==> src/rtl/i2c_bus_arbiter.sv <==
// rtl/i2c_bus_arbiter.sv - round-robin arbiter sharing one i2c_controller between requesters
//
// Purpose: grants one of NUM_REQ requesters at a time, latches its command
// (slave address, data byte, repeated-start flag) onto the controller inputs,
// follows the transaction by watching the controller's SDA/SCL for START/STOP,
// then releases the bus with a one-cycle done pulse to the granted requester.
//
// Optional macro: I2C_ARB_TIMEOUT_EN adds a watchdog of TIMEOUT_CYCLES cycles
// over WAIT_START/ACTIVE; without it timeout_err is tied low.
//
// Ports:
//   i2c_core_clk              core clock, rising edge
//   rst_n                     synchronous active-low reset
//   req[NUM_REQ]              per-requester level request
//   req_addr[8*NUM_REQ]       packed slave address + R/W, requester i at [8i+7:8i]
//   req_data[8*NUM_REQ]       packed write data byte per requester
//   req_rsc[NUM_REQ]          per-requester repeated-start flag
//   gnt[NUM_REQ]              one-hot grant
//   done[NUM_REQ]             one-cycle completion pulse
//   busy                      arbiter not idle
//   ctrl_enable               controller enable
//   ctrl_slave_address[8]     controller slave address
//   ctrl_data_in[8]           controller data byte
//   ctrl_repeated_start_cond  controller repeated-start flag
//   mon_sda, mon_scl          controller sda_out / scl_out being monitored
//   timeout_err               one-cycle watchdog pulse

module i2c_bus_arbiter #(
  parameter int NUM_REQ        = 4,
  parameter int TIMEOUT_CYCLES = 4096
) (
  input  logic                   i2c_core_clk,
  input  logic                   rst_n,
  input  logic [NUM_REQ-1:0]     req,
  input  logic [8*NUM_REQ-1:0]   req_addr,
  input  logic [8*NUM_REQ-1:0]   req_data,
  input  logic [NUM_REQ-1:0]     req_rsc,
  output logic [NUM_REQ-1:0]     gnt,
  output logic [NUM_REQ-1:0]     done,
  output logic                   busy,
  output logic                   ctrl_enable,
  output logic [7:0]             ctrl_slave_address,
  output logic [7:0]             ctrl_data_in,
  output logic                   ctrl_repeated_start_cond,
  input  logic                   mon_sda,
  input  logic                   mon_scl,
  output logic                   timeout_err
);

  localparam int IDX_W = (NUM_REQ > 1) ? $clog2(NUM_REQ) : 1;

  if (NUM_REQ < 2 || NUM_REQ > 8 || TIMEOUT_CYCLES < 2 || TIMEOUT_CYCLES > 65536) begin : g_bad_param
    $error("i2c_bus_arbiter: parameter out of range");
  end

  typedef enum logic [2:0] {IDLE, GRANT, WAIT_START, ACTIVE, RELEASE} state_t;

  state_t             state, state_next;
  logic [IDX_W-1:0]   ptr;
  logic [IDX_W-1:0]   gnt_idx;
  logic               sda_q, scl_q;
  logic               start_det, stop_det;
  logic               win_found;
  logic [IDX_W-1:0]   win_idx;
  logic               wd_hit;

  // START/STOP: SDA edge while SCL is high on both sides of the edge.
  assign start_det = scl_q & mon_scl &  sda_q & ~mon_sda;
  assign stop_det  = scl_q & mon_scl & ~sda_q &  mon_sda;
  assign busy      = (state != IDLE);

  // Round-robin search: first request strictly after the last winner, wrapping.
  always_comb begin
    win_found = 1'b0;
    win_idx   = '0;
    for (int k = 1; k <= NUM_REQ; k++) begin
      if (!win_found && req[(int'(ptr) + k) % NUM_REQ]) begin
        win_found = 1'b1;
        win_idx   = IDX_W'((int'(ptr) + k) % NUM_REQ);
      end
    end
  end

`ifdef I2C_ARB_TIMEOUT_EN
  logic [15:0] wd_cnt;

  // A START coinciding with the limit counts as progress, not a timeout.
  assign wd_hit = (state == WAIT_START || state == ACTIVE) && !start_det &&
                  (wd_cnt == 16'(TIMEOUT_CYCLES - 1));

  always_ff @(posedge i2c_core_clk) begin
    if (!rst_n) begin
      wd_cnt <= '0;
    end else if (state == GRANT || start_det) begin
      wd_cnt <= '0;
    end else if (state == WAIT_START || state == ACTIVE) begin
      wd_cnt <= wd_cnt + 16'd1;
    end else begin
      wd_cnt <= '0;
    end
  end
`else
  assign wd_hit = 1'b0;
`endif

  always_ff @(posedge i2c_core_clk) begin
    if (!rst_n) state <= IDLE;
    else        state <= state_next;
  end

  always_comb begin
    state_next = state;
    case (state)
      IDLE:       if (win_found) state_next = GRANT;
      GRANT:      state_next = WAIT_START;
      WAIT_START: begin
        if (start_det)   state_next = ACTIVE;
        else if (wd_hit) state_next = RELEASE;
      end
      ACTIVE: begin
        // Repeated START keeps the bus; only STOP (or the watchdog) ends it.
        if (stop_det)    state_next = RELEASE;
        else if (wd_hit) state_next = RELEASE;
      end
      RELEASE:    state_next = IDLE;
      default:    state_next = IDLE;
    endcase
  end

  always_ff @(posedge i2c_core_clk) begin
    if (!rst_n) begin
      sda_q                    <= 1'b1;
      scl_q                    <= 1'b1;
      ptr                      <= IDX_W'(NUM_REQ - 1);
      gnt_idx                  <= '0;
      gnt                      <= '0;
      done                     <= '0;
      ctrl_enable              <= 1'b0;
      ctrl_slave_address       <= '0;
      ctrl_data_in             <= '0;
      ctrl_repeated_start_cond <= 1'b0;
      timeout_err              <= 1'b0;
    end else begin
      sda_q       <= mon_sda;
      scl_q       <= mon_scl;
      done        <= '0;
      timeout_err <= 1'b0;
      case (state)
        IDLE: begin
          if (win_found) begin
            gnt                      <= '0;
            gnt[win_idx]             <= 1'b1;
            gnt_idx                  <= win_idx;
            ctrl_slave_address       <= req_addr[{win_idx, 3'b000} +: 8];
            ctrl_data_in             <= req_data[{win_idx, 3'b000} +: 8];
            ctrl_repeated_start_cond <= req_rsc[win_idx];
            ctrl_enable              <= 1'b1;
          end
        end
        WAIT_START: begin
          if (start_det) begin
            ctrl_enable <= 1'b0;
          end else if (wd_hit) begin
            ctrl_enable <= 1'b0;
            timeout_err <= 1'b1;
          end
        end
        ACTIVE: begin
          if (stop_det)    done        <= gnt;
          else if (wd_hit) timeout_err <= 1'b1;
        end
        RELEASE: begin
          gnt <= '0;
          ptr <= gnt_idx;
        end
        default: ;
      endcase
    end
  end

endmodule

==> config.mk <==
export PLATFORM = asap7
export DESIGN_NAME = i2c_bus_arbiter
export DESIGN_NICKNAME = d
export VERILOG_FILES = /design/src/rtl/i2c_bus_arbiter.sv
export SDC_FILE = /design/constraint.sdc
export NUM_CORES = 1
export LEC_CHECK = 0
export BUFFER_PORTS_ARGS = -buffer_cell BUFx4_ASAP7_75t_R
export CORE_MARGIN = 1
export CORE_UTILIZATION = 25
export CORNER = WC
export CTS_CLUSTER_SIZE = 28
export DETAILED_ROUTE_END_ITERATION = 8
export PLACE_DENSITY = 0.61
export SYNTH_ARGS = -nofsm -noshare
export SYNTH_HDL_FRONTEND = slang
export SYNTH_SLANG_ARGS = --single-unit
==> constraint.sdc <==
# times in ps, capacitances in fF
create_clock -name i2c_core_clk -period 420 [get_ports i2c_core_clk]
set_input_delay 84 -clock i2c_core_clk [delete_from_list [all_inputs] [get_ports i2c_core_clk]]
set_output_delay 84 -clock i2c_core_clk [all_outputs]
set_load 1 [all_outputs]
# Yosys cells after proc, flatten, opt, wreduce, memory -nomap -nowiden
# Cells that the tools add are included.
# totals
rom_bits,0
latchBits,0
inputBits,76
ff_bits,35
out_inout_bits,28
wordCells,94
n_memories,0
ramBits,0
# op_classes
n_shift,2
eq_ne,7
div_mod_pow,0
bitwise,11
add_sub_neg,4
mux,33
order_cmp,6
multipliers,0
n_reduce_logical,20
# ops
op,count
$shiftx 32x6->8,2
$lt 3x4->1 const B,4
$mux 1,16
$pmux 3 s4,1
$bmux 1 s2,5
$mux 3,3
$reduce_and 3->1,3
$mux 2,4
$pmux 4 s2,1
$reduce_or 2->1,4
$eq 3x2->1 const B,2
$ne 2x2->1 const B,3
$and 1x1->1,5
$add 2x1->2 const B,2
$add 2x2->2 const B,2
$and 1x1->1 const A,4
$logic_and 1x1->1,4
$mux 4,1
$reduce_and 2->1,2
$reduce_bool 2->1,2
$eq 3x1->1 const B,1
$eq 3x3->1 const B,1
$logic_not 1->1,3
$logic_not 3->1,1
other kinds (6),7

# Depth between registers and ports, before layout
# Gate-level depths: netlist of run 1.
# logic_depth
word_depth,22
ltp_mapped,10
ltp_nobuf,6

# Worst setup path after synthesis of run 1
# Ideal clock, no wire load.
# synth_timing
path_type,input to register
startpoint,in req[1]
endpoint,reg ctrl_data_in[0]
path_slack_ps,-32.7
t_required_ps,393.2
cell_stages,10
setup_ps,26.8
n_path_buf,4
arrival_ps,425.9
cell_sequence,BUFx6f NAND2x2 OA211x2 BUFx6f OAI21x1 BUFx6f AO21x1 AO21x1 OA211x2 BUFx6f
# synth_via
elab_chain_cells,14
word_cells_on_any_way,28
cone_classes,shift (1); mux (20); reduce/logical (7)
# synth_rtl
element,line,text
"start, declared",34,"input logic [NUM_REQ-1:0] req,"
$bmux 1 s2,77,if (!win_found && req[(int'(ptr) + k) % NUM_REQ]) begin
$mux 1 (implied by the code) (2 in series),77,
$mux 1,77,
$logic_not 1->1,77,
$logic_and 1x1->1,77,
$mux 1,77,
$logic_not 1->1,77,
$logic_and 1x1->1,77,
$mux 1,77,
$logic_not 1->1,77,
$logic_and 1x1->1,77,
$mux 2 / $mux 1 (equally long branches),77,
$shiftx 32x6->8 / $reduce_and 2->1 (equally long branches),--,
"end signal, assigned",155,"ctrl_data_in <= req_data[{win_idx, 3'b000} +: 8];"
"end, declared",43,"output logic [7:0] ctrl_data_in,"
# Parallel ways exist; a longest one is shown, timed or not. The select of a mux whose other input is x is not followed.
# A chain may end at the register's enable or synchronous reset.

# Final worst setup path of run 1
# layout_timing
startpoint,reg ptr[0]
endpoint,reg ctrl_slave_address[6]
# layout_via
elab_chain_cells,15
word_cells_on_any_way,32
cone_classes,add/sub (4); shift (1); mux (20); reduce/logical (7)
# layout_rtl
element,line,text
"start, declared",59,logic [IDX_W-1:0] ptr;
"start signal, assigned",134,ptr <= IDX_W'(NUM_REQ - 1);
"start signal, assigned",174,ptr <= gnt_idx;
$add 2x1->2,"77, 79",
$bmux 1 s2,77,
$mux 1 (implied by the code) (2 in series),77,
$mux 1,77,
$logic_not 1->1,77,
$logic_and 1x1->1,77,
$mux 1,77,
$logic_not 1->1,77,
$logic_and 1x1->1,77,
$mux 1,77,
$logic_not 1->1,77,
$logic_and 1x1->1,77,
$mux 2 / $mux 1 (equally long branches),77,
$shiftx 32x6->8 / $reduce_and 2->1 (equally long branches),--,
"end signal, assigned",154,"ctrl_slave_address <= req_addr[{win_idx, 3'b000} +: 8];"
"end, declared",42,"output logic [7:0] ctrl_slave_address,"
# Parallel ways exist; a longest one is shown, timed or not. The select of a mux whose other input is x is not followed.

==> flow_summary.ini, run 1 <==
[clock_tree]
clock_tree.buffer_depth = 2
cts_sinks = 35
cts_root_buffer = BUFx4_ASAP7_75t_R
cts.clk_slew.worst_paths_ps = 34
tritoncts.num_buffers = 5
clk_latency_ps = 80
ctsHoldBuffers = 0
cts_htree_levels = 2
cts_tree = done

[layout]
fill_cells = 649
commonest_cells_after_routing_fill_and_taps_aside = BUFx4_ASAP7_75t_R, AO21x1_ASAP7_75t_R, INVx1_ASAP7_75t_R, OA211x2_ASAP7_75t_R, DFFHQNx1_ASAP7_75t_R
post-route-util_pct = 34.9
layout.cells.non_filler = 454
layout-area-overhead-vs-synth_pct = 37.3
diodes = 0
share_of_final_layout_standard_cells_stronger_than_drive_strength_1_pct = 53.0
nNetsFinal = 445
layout.cells.most_common = BUFx4_ASAP7_75t_R

[logic_synthesis]
synth_largest_area_cell = DFFHQNx1_ASAP7_75t_R
yosysWarningCount = 1
fraction_of_the_yosys_area_taken_by_sequential_cells_pct = 31.1
library_cells_used_by_synthesis = 32
post_synth_main_area_contributors = DFFHQNx1_ASAP7_75t_R, OA211x2_ASAP7_75t_R, AO21x1_ASAP7_75t_R, AO221x1_ASAP7_75t_R, BUFx6f_ASAP7_75t_R
synth_seq_cells = 35
post-synth-top-area-fraction_pct = 31.1
synth_area_um2 = 32.9
synth_cells = 274
mappedNetlistNets = 350
synth.avg_cell_area_um2 = 0.120

[detailed_routing]
antenna_left = 0
vias = 2925
dr.pass1.iters = 3
routedWlPerCell_um = 2.04
detailedRoute.firstIterationViolations = 64
routed_wl_um = 925
drc = 0
vias_per_cell = 6.44

[setup_path]
launch_instance_of_the_worst_register_to_register_path = ptr[0]
largest_delay_contributor_family_on_the_critical_path = compound AO/OA/AOI/OAI gates
worst-endpoint-arrival_ps = 499
cp_num_buf_inv = 1
crit_slowest_cell = DFFHQNx1_ASAP7_75t_R
cp-end-kind = flop
worst_path_largest_cell_delay_ps = 115
critPathKind = flop to flop
cp_max_fo = 9
cp-start-kind = flop
ordered_list_of_cells_on_the_worst_path = BUFx6f, AO21x1, OA211x2, AO221x1, AO21x1, OA211x2
crit_path_start = ptr[0]
required_ps = 496

[timing]
maxSlewHeadroom_pct = 68.7
grt_setup_unrepaired = yes
worstMarginPinSlew_ps = 100
max_clock_freq_ghz = 2.36
post-route-worst-setup-slack_ps = -2.87
report.final.hold_viol_count = 0
setup_viol = 1
report.final.slew_viol_count = 0
finalClockSkew_ps = 5.97
post-route-period-util_pct = 101
whs_ps = 46.0
post-route-min-period_ps = 423

[die]
fp.dieArea_um2 = 181
dieWidth_um = 13.5
fp.coreArea_um2 = 129
floorplan.rows = 42
vertical_extent_of_the_die_um = 13.5
floorplan.io_pins = 104
initial_utilization_pct = 25.4

[power_and_ir_drop]
totalPowerFinal_w = 0.000242
ratio_of_total_power_to_cell_area_mw_per_mm2 = 5350
netSwitchingFraction_pct = 27.0
pwr-share-comb_pct = 38.0
p_int_w = 0.000176
clock_power_share_pct = 23.4
flop_pwr_share_pct = 38.7
leakage_nw = 588
p_switching_w = 0.0000653
ir_drop_mv = 1.23

[global_routing]
overall_routing_resource_usage_pct = 6.18
grt_pass1_wl_um = 1400
grt-ovfl-total = 0
grt_start_max_net_pins = 31
vias_in_the_first_global_route = 2782

[job]
max-cap-violations = 0

[status]
violated_checks = negative setup slack
outcome = complete, but fails checks

[place]
gp_congestion = 0.544
detailedPlacementHpwl_um = 716
dp_cells = 443
port_buffers = 102

[min_path]
timing.hold.worst.start = mon_scl
timing.hold.worst.class = input pin to flop
[worst register-to-register path, delay by kind of cell, from the launching register on]
kind	cells	stage delay [ps]
AO/OA/AOI/OAI	5	258
buffers and inverters	1	47
flip-flops	1	115
[power groups by stage]
stage               combinational [W]  sequential [W]  clock [W]
finish                      0.0000917       0.0000934  0.0000564
global route                0.0000961       0.0000938  0.0000599
CTS                         0.0000924       0.0000934  0.0000573
detailed placement          0.0000909       0.0000965          0
global placement            0.0000906       0.0000965          0
floorplan                   0.0000668       0.0000960          0
[metrics by stage]
stage          TNS, ps  area [µm²]  setup WS, ps
3_5_place_dp      -480        43.8         -32.1
5_1_grt          -92.9        45.1         -9.38
6_report         -2.87        45.1         -2.87
4_1_cts              0        45.1         0.396
2_1_floorplan     -242        33.3         -27.7
3_3_place_gp      -408        43.8         -28.5
[per-layer routing]
metal / up-vias / global-route usage [%] / routed length [µm] / part of all wire, %
M3: 189 / 10.9 / 385 / 42
M1: 1142 / - / - / -
M2: 1527 / 14.3 / 371 / 40
M4: 67 / 2.25 / 97 / 10
M5: 0 / 2.93 / 71 / 7.7
M7: - / 0 / 0 / 0
M6: 0 / 0 / 0 / 0
[state kept, by name (all words and copies together) (netlist names)]
register,cells
ctrl_enable,1
gnt_idx,2
ctrl_data_in,8
ctrl_repeated_start_cond,1
sda_q,1
state,3
done,4
scl_q,1
ctrl_slave_address,8
ptr,2
gnt,4
[synth_stat cells, drive strengths merged]
cell    count
OAI21       2
INV        40
AND2        6
OR2         1
DFFHQN     35
OA211      37
AOI221      1
OR5         1
OAI22       1
NAND2       9
NOR2       15
AO33        1
OR3         5
AO221      16
TIELO       1
AOI211      1
AO22        1
AOI21       2
AO21       41
OA22        1
BUF        41
AND3        3
OR4         1
OA21        9
AND4        2
AO32        1
[path summary, 6_finish.rpt]
check / endpoint / slack (ps) / depth (start not counted)
setup / recovery: ctrl_slave_address[6] / -3 / 6
hold / removal: scl_q / 46 / 3
setup reg to reg: ctrl_slave_address[6] / -3 / 6
hold reg to reg: ctrl_enable / 88 / 1
[final cells by class]
class | instances | area [µm²] | area share [%]
timing repair buffer | 128 | 12.9 | 28.7
tap | 84 | 2.45 | 5.43
multi-input combinational | 158 | 16.8 | 37.2
inverter | 40 | 1.76 | 3.91
clock inverter | 1 | 0.0729 | 0.162
clock buffer | 7 | 0.831 | 1.84
sequential | 35 | 10.2 | 22.6
tie | 1 | 0.0437 | 0.0969
[kinds of logic (layout without fill, tap and decap cells)]
family	after synthesis	after routing	share of synthesized area [%]
AOI/OAI and AO/OA	114	115	38.6
buffers and inverters	81	176	18.3
and+or+nand+nor	43	43	11.9
DFF	35	35	31.1
other	1	1	0.133
[what timing repair did]
item / CTS / global route
pin swaps: 4 / 7
setup buffers: 2 / 0
gates resized for setup: 0 / 1
setup endpoints to repair: 17 / 17
cloned: 1 / 0
Note: power is estimated with default switching activity, not from simulation.
==> run 2, diff against run 1 <==
- GPL_TIMING_DRIVEN: unset -> 0
==> flow_summary.ini, run 2 (synthesis gave the netlist of run 1 again) <==
[status]
outcome = complete, but fails checks
violated_checks = negative setup slack

[power_and_ir_drop]
p_int_w = 0.000183
ratio_of_total_power_to_cell_area_mw_per_mm2 = 5320
leakage_nw = 664
netSwitchingFraction_pct = 26.2
p_switching_w = 0.0000652
ir_drop_mv = 1.26
flop_pwr_share_pct = 37.5
clock_power_share_pct = 25.6
pwr-share-comb_pct = 37.0

[clock_tree]
cts_tree = done
cts_htree_levels = 2
ctsHoldBuffers = 0
cts_root_buffer = BUFx4_ASAP7_75t_R
tritoncts.num_buffers = 5
clock_tree.buffer_depth = 2
cts_sinks = 35
clk_latency_ps = 80
cts.clk_slew.worst_paths_ps = 34

[detailed_routing]
vias = 2951
vias_per_cell = 6.40
dr.pass1.iters = 4
drc = 0
routed_wl_um = 946
antenna_left = 0
routedWlPerCell_um = 2.05
detailedRoute.firstIterationViolations = 83

[die]
floorplan.io_pins = 104
fp.dieArea_um2 = 181
fp.coreArea_um2 = 129
dieWidth_um = 13.5
vertical_extent_of_the_die_um = 13.5
floorplan.rows = 42
initial_utilization_pct = 25.4

[setup_path]
required_ps = 495
cp-end-kind = flop
crit_slowest_cell = DFFHQNx1_ASAP7_75t_R
critical_path.most_common_cell = OA211x2_ASAP7_75t_R
worst-endpoint-arrival_ps = 500
cp_max_fo = 5
cp-start-kind = flop
ordered_list_of_cells_on_the_worst_path = BUFx6f, NAND2x2, OA211x2, BUFx6f, BUFx12f, OA211x2, AO21x1, AO21x1, OA211x2
largest_delay_contributor_family_on_the_critical_path = compound AO/OA/AOI/OAI gates
worst_path_largest_cell_delay_ps = 83
critPathKind = flop to flop
cp_num_buf_inv = 3

[global_routing]
grt_start_max_net_pins = 12
grt_pass1_wl_um = 1420
vias_in_the_first_global_route = 2830
overall_routing_resource_usage_pct = 6.21
grt-ovfl-total = 0

[timing]
post-route-worst-setup-slack_ps = -4.48
worstMarginPinSlew_ps = 82.7
post-route-min-period_ps = 424
setup_viol = 8
report.final.hold_viol_count = 0
report.final.slew_viol_count = 0
finalClockSkew_ps = 4.62
grt_setup_unrepaired = yes
max_clock_freq_ghz = 2.36
post-route-period-util_pct = 101
maxSlewHeadroom_pct = 74.2

[layout]
final_area_um2 = 46.8
layout.cells.most_common = BUFx4_ASAP7_75t_R
share_of_final_layout_standard_cells_stronger_than_drive_strength_1_pct = 53.8
commonest_cells_after_routing_fill_and_taps_aside = BUFx4_ASAP7_75t_R, AO21x1_ASAP7_75t_R, INVx1_ASAP7_75t_R, OA211x2_ASAP7_75t_R, DFFHQNx1_ASAP7_75t_R
diodes = 0
fill_cells = 629
layout-area-overhead-vs-synth_pct = 42.5
largest_regs = ctrl_data_in x8, ctrl_slave_address x8
nNetsFinal = 453
layout.cells.non_filler = 461

[min_path]
timing.hold.worst.class = input pin to flop

[place]
placed_cell_area_um2 = 46.0
detailedPlacementHpwl_um = 720
port_buffers = 100
gp_congestion = 0.538
dp_cells = 458

[job]
max-cap-violations = 0
## run 2: changes by cell type in the layout (fill, tap and decap cells not counted), moves of 2 or more
| cell | before | now |
|---|---|---|
| BUFx3_ASAP7_75t_R | 4 | 8 |
| BUFx4_ASAP7_75t_R | 107 | 105 |
| BUFx12f_ASAP7_75t_R | 0 | 3 |
| BUFx6f_ASAP7_75t_R | 8 | 13 |
## run 2: cell type report
type	count	area [µm²]	area share, %
clock inverter	1	0.0729	0.156
clock buffer	6	0.948	2.02
tap	84	2.45	5.23
sequential	35	10.2	21.8
tie	1	0.0437	0.0934
inverter	40	1.76	3.77
buffer	25	2.90	6.20
timing repair buffer	112	11.6	24.9
multi-input combinational	157	16.8	35.9
## run 2: power by group through the flow
stage | combinational, W | sequential (W) | clock (W)
global placement | 0.000101 | 0.0000964 | 0
CTS | 0.0000922 | 0.0000933 | 0.0000647
global route | 0.0000967 | 0.0000935 | 0.0000677
detailed placement | 0.000101 | 0.0000963 | 0
floorplan | 0.0000668 | 0.0000960 | 0
finish | 0.0000920 | 0.0000932 | 0.0000637
## run 2: path summary, 6_finish.rpt
check	to	startpoint	depth (start not counted)	slack [ps]
max	ctrl_data_in[2]	ptr[0]	9	-4
min	scl_q	mon_scl	3	45
max reg2reg	ctrl_data_in[2]	ptr[0]	9	-4
min reg2reg	done[1]	gnt[1]	1	87
## run 2: per-layer routing
metal / up-vias / routed length [µm] / track usage, %
M1: 1154 / - / -
M2: 1536 / 377 / 14.3
M3: 197 / 413 / 11.2
M4: 64 / 94 / 2.38
M5: 0 / 61 / 2.61
M6: 0 / 0 / 0
M7: - / 0 / 0
## run 2: repair_timing
action | 4_1_cts | 5_1_grt
hold endpoints to repair | 0 | 0
endpoints found under the setup margin | 18 | 17
setup buffers | 9 | 0
gates cloned | 2 | 1
gates resized for setup | 9 | 7
pin swaps | 22 | 22
## run 2: worst min-delay path, cell delays in order
cell and delay (ps):
BUFx4_ASAP7_75t_R 35, INVx1_ASAP7_75t_R 17, NAND2x1_ASAP7_75t_R 14
## run 2: through the flow
step                TNS, ps  power (W)  util (%)  hold WS, ps  setup slack (ps)
finish                -16.1   0.000249      36.2         45.4             -4.48
global route           -154   0.000258      36.2         43.1             -13.6
CTS                   -45.3   0.000250      36.0         43.8             -6.41
detailed placement    -1728   0.000198      35.6         87.7              -118
global placement      -1719   0.000197      35.6         87.6              -118
floorplan              -242   0.000163         -         82.1             -27.7
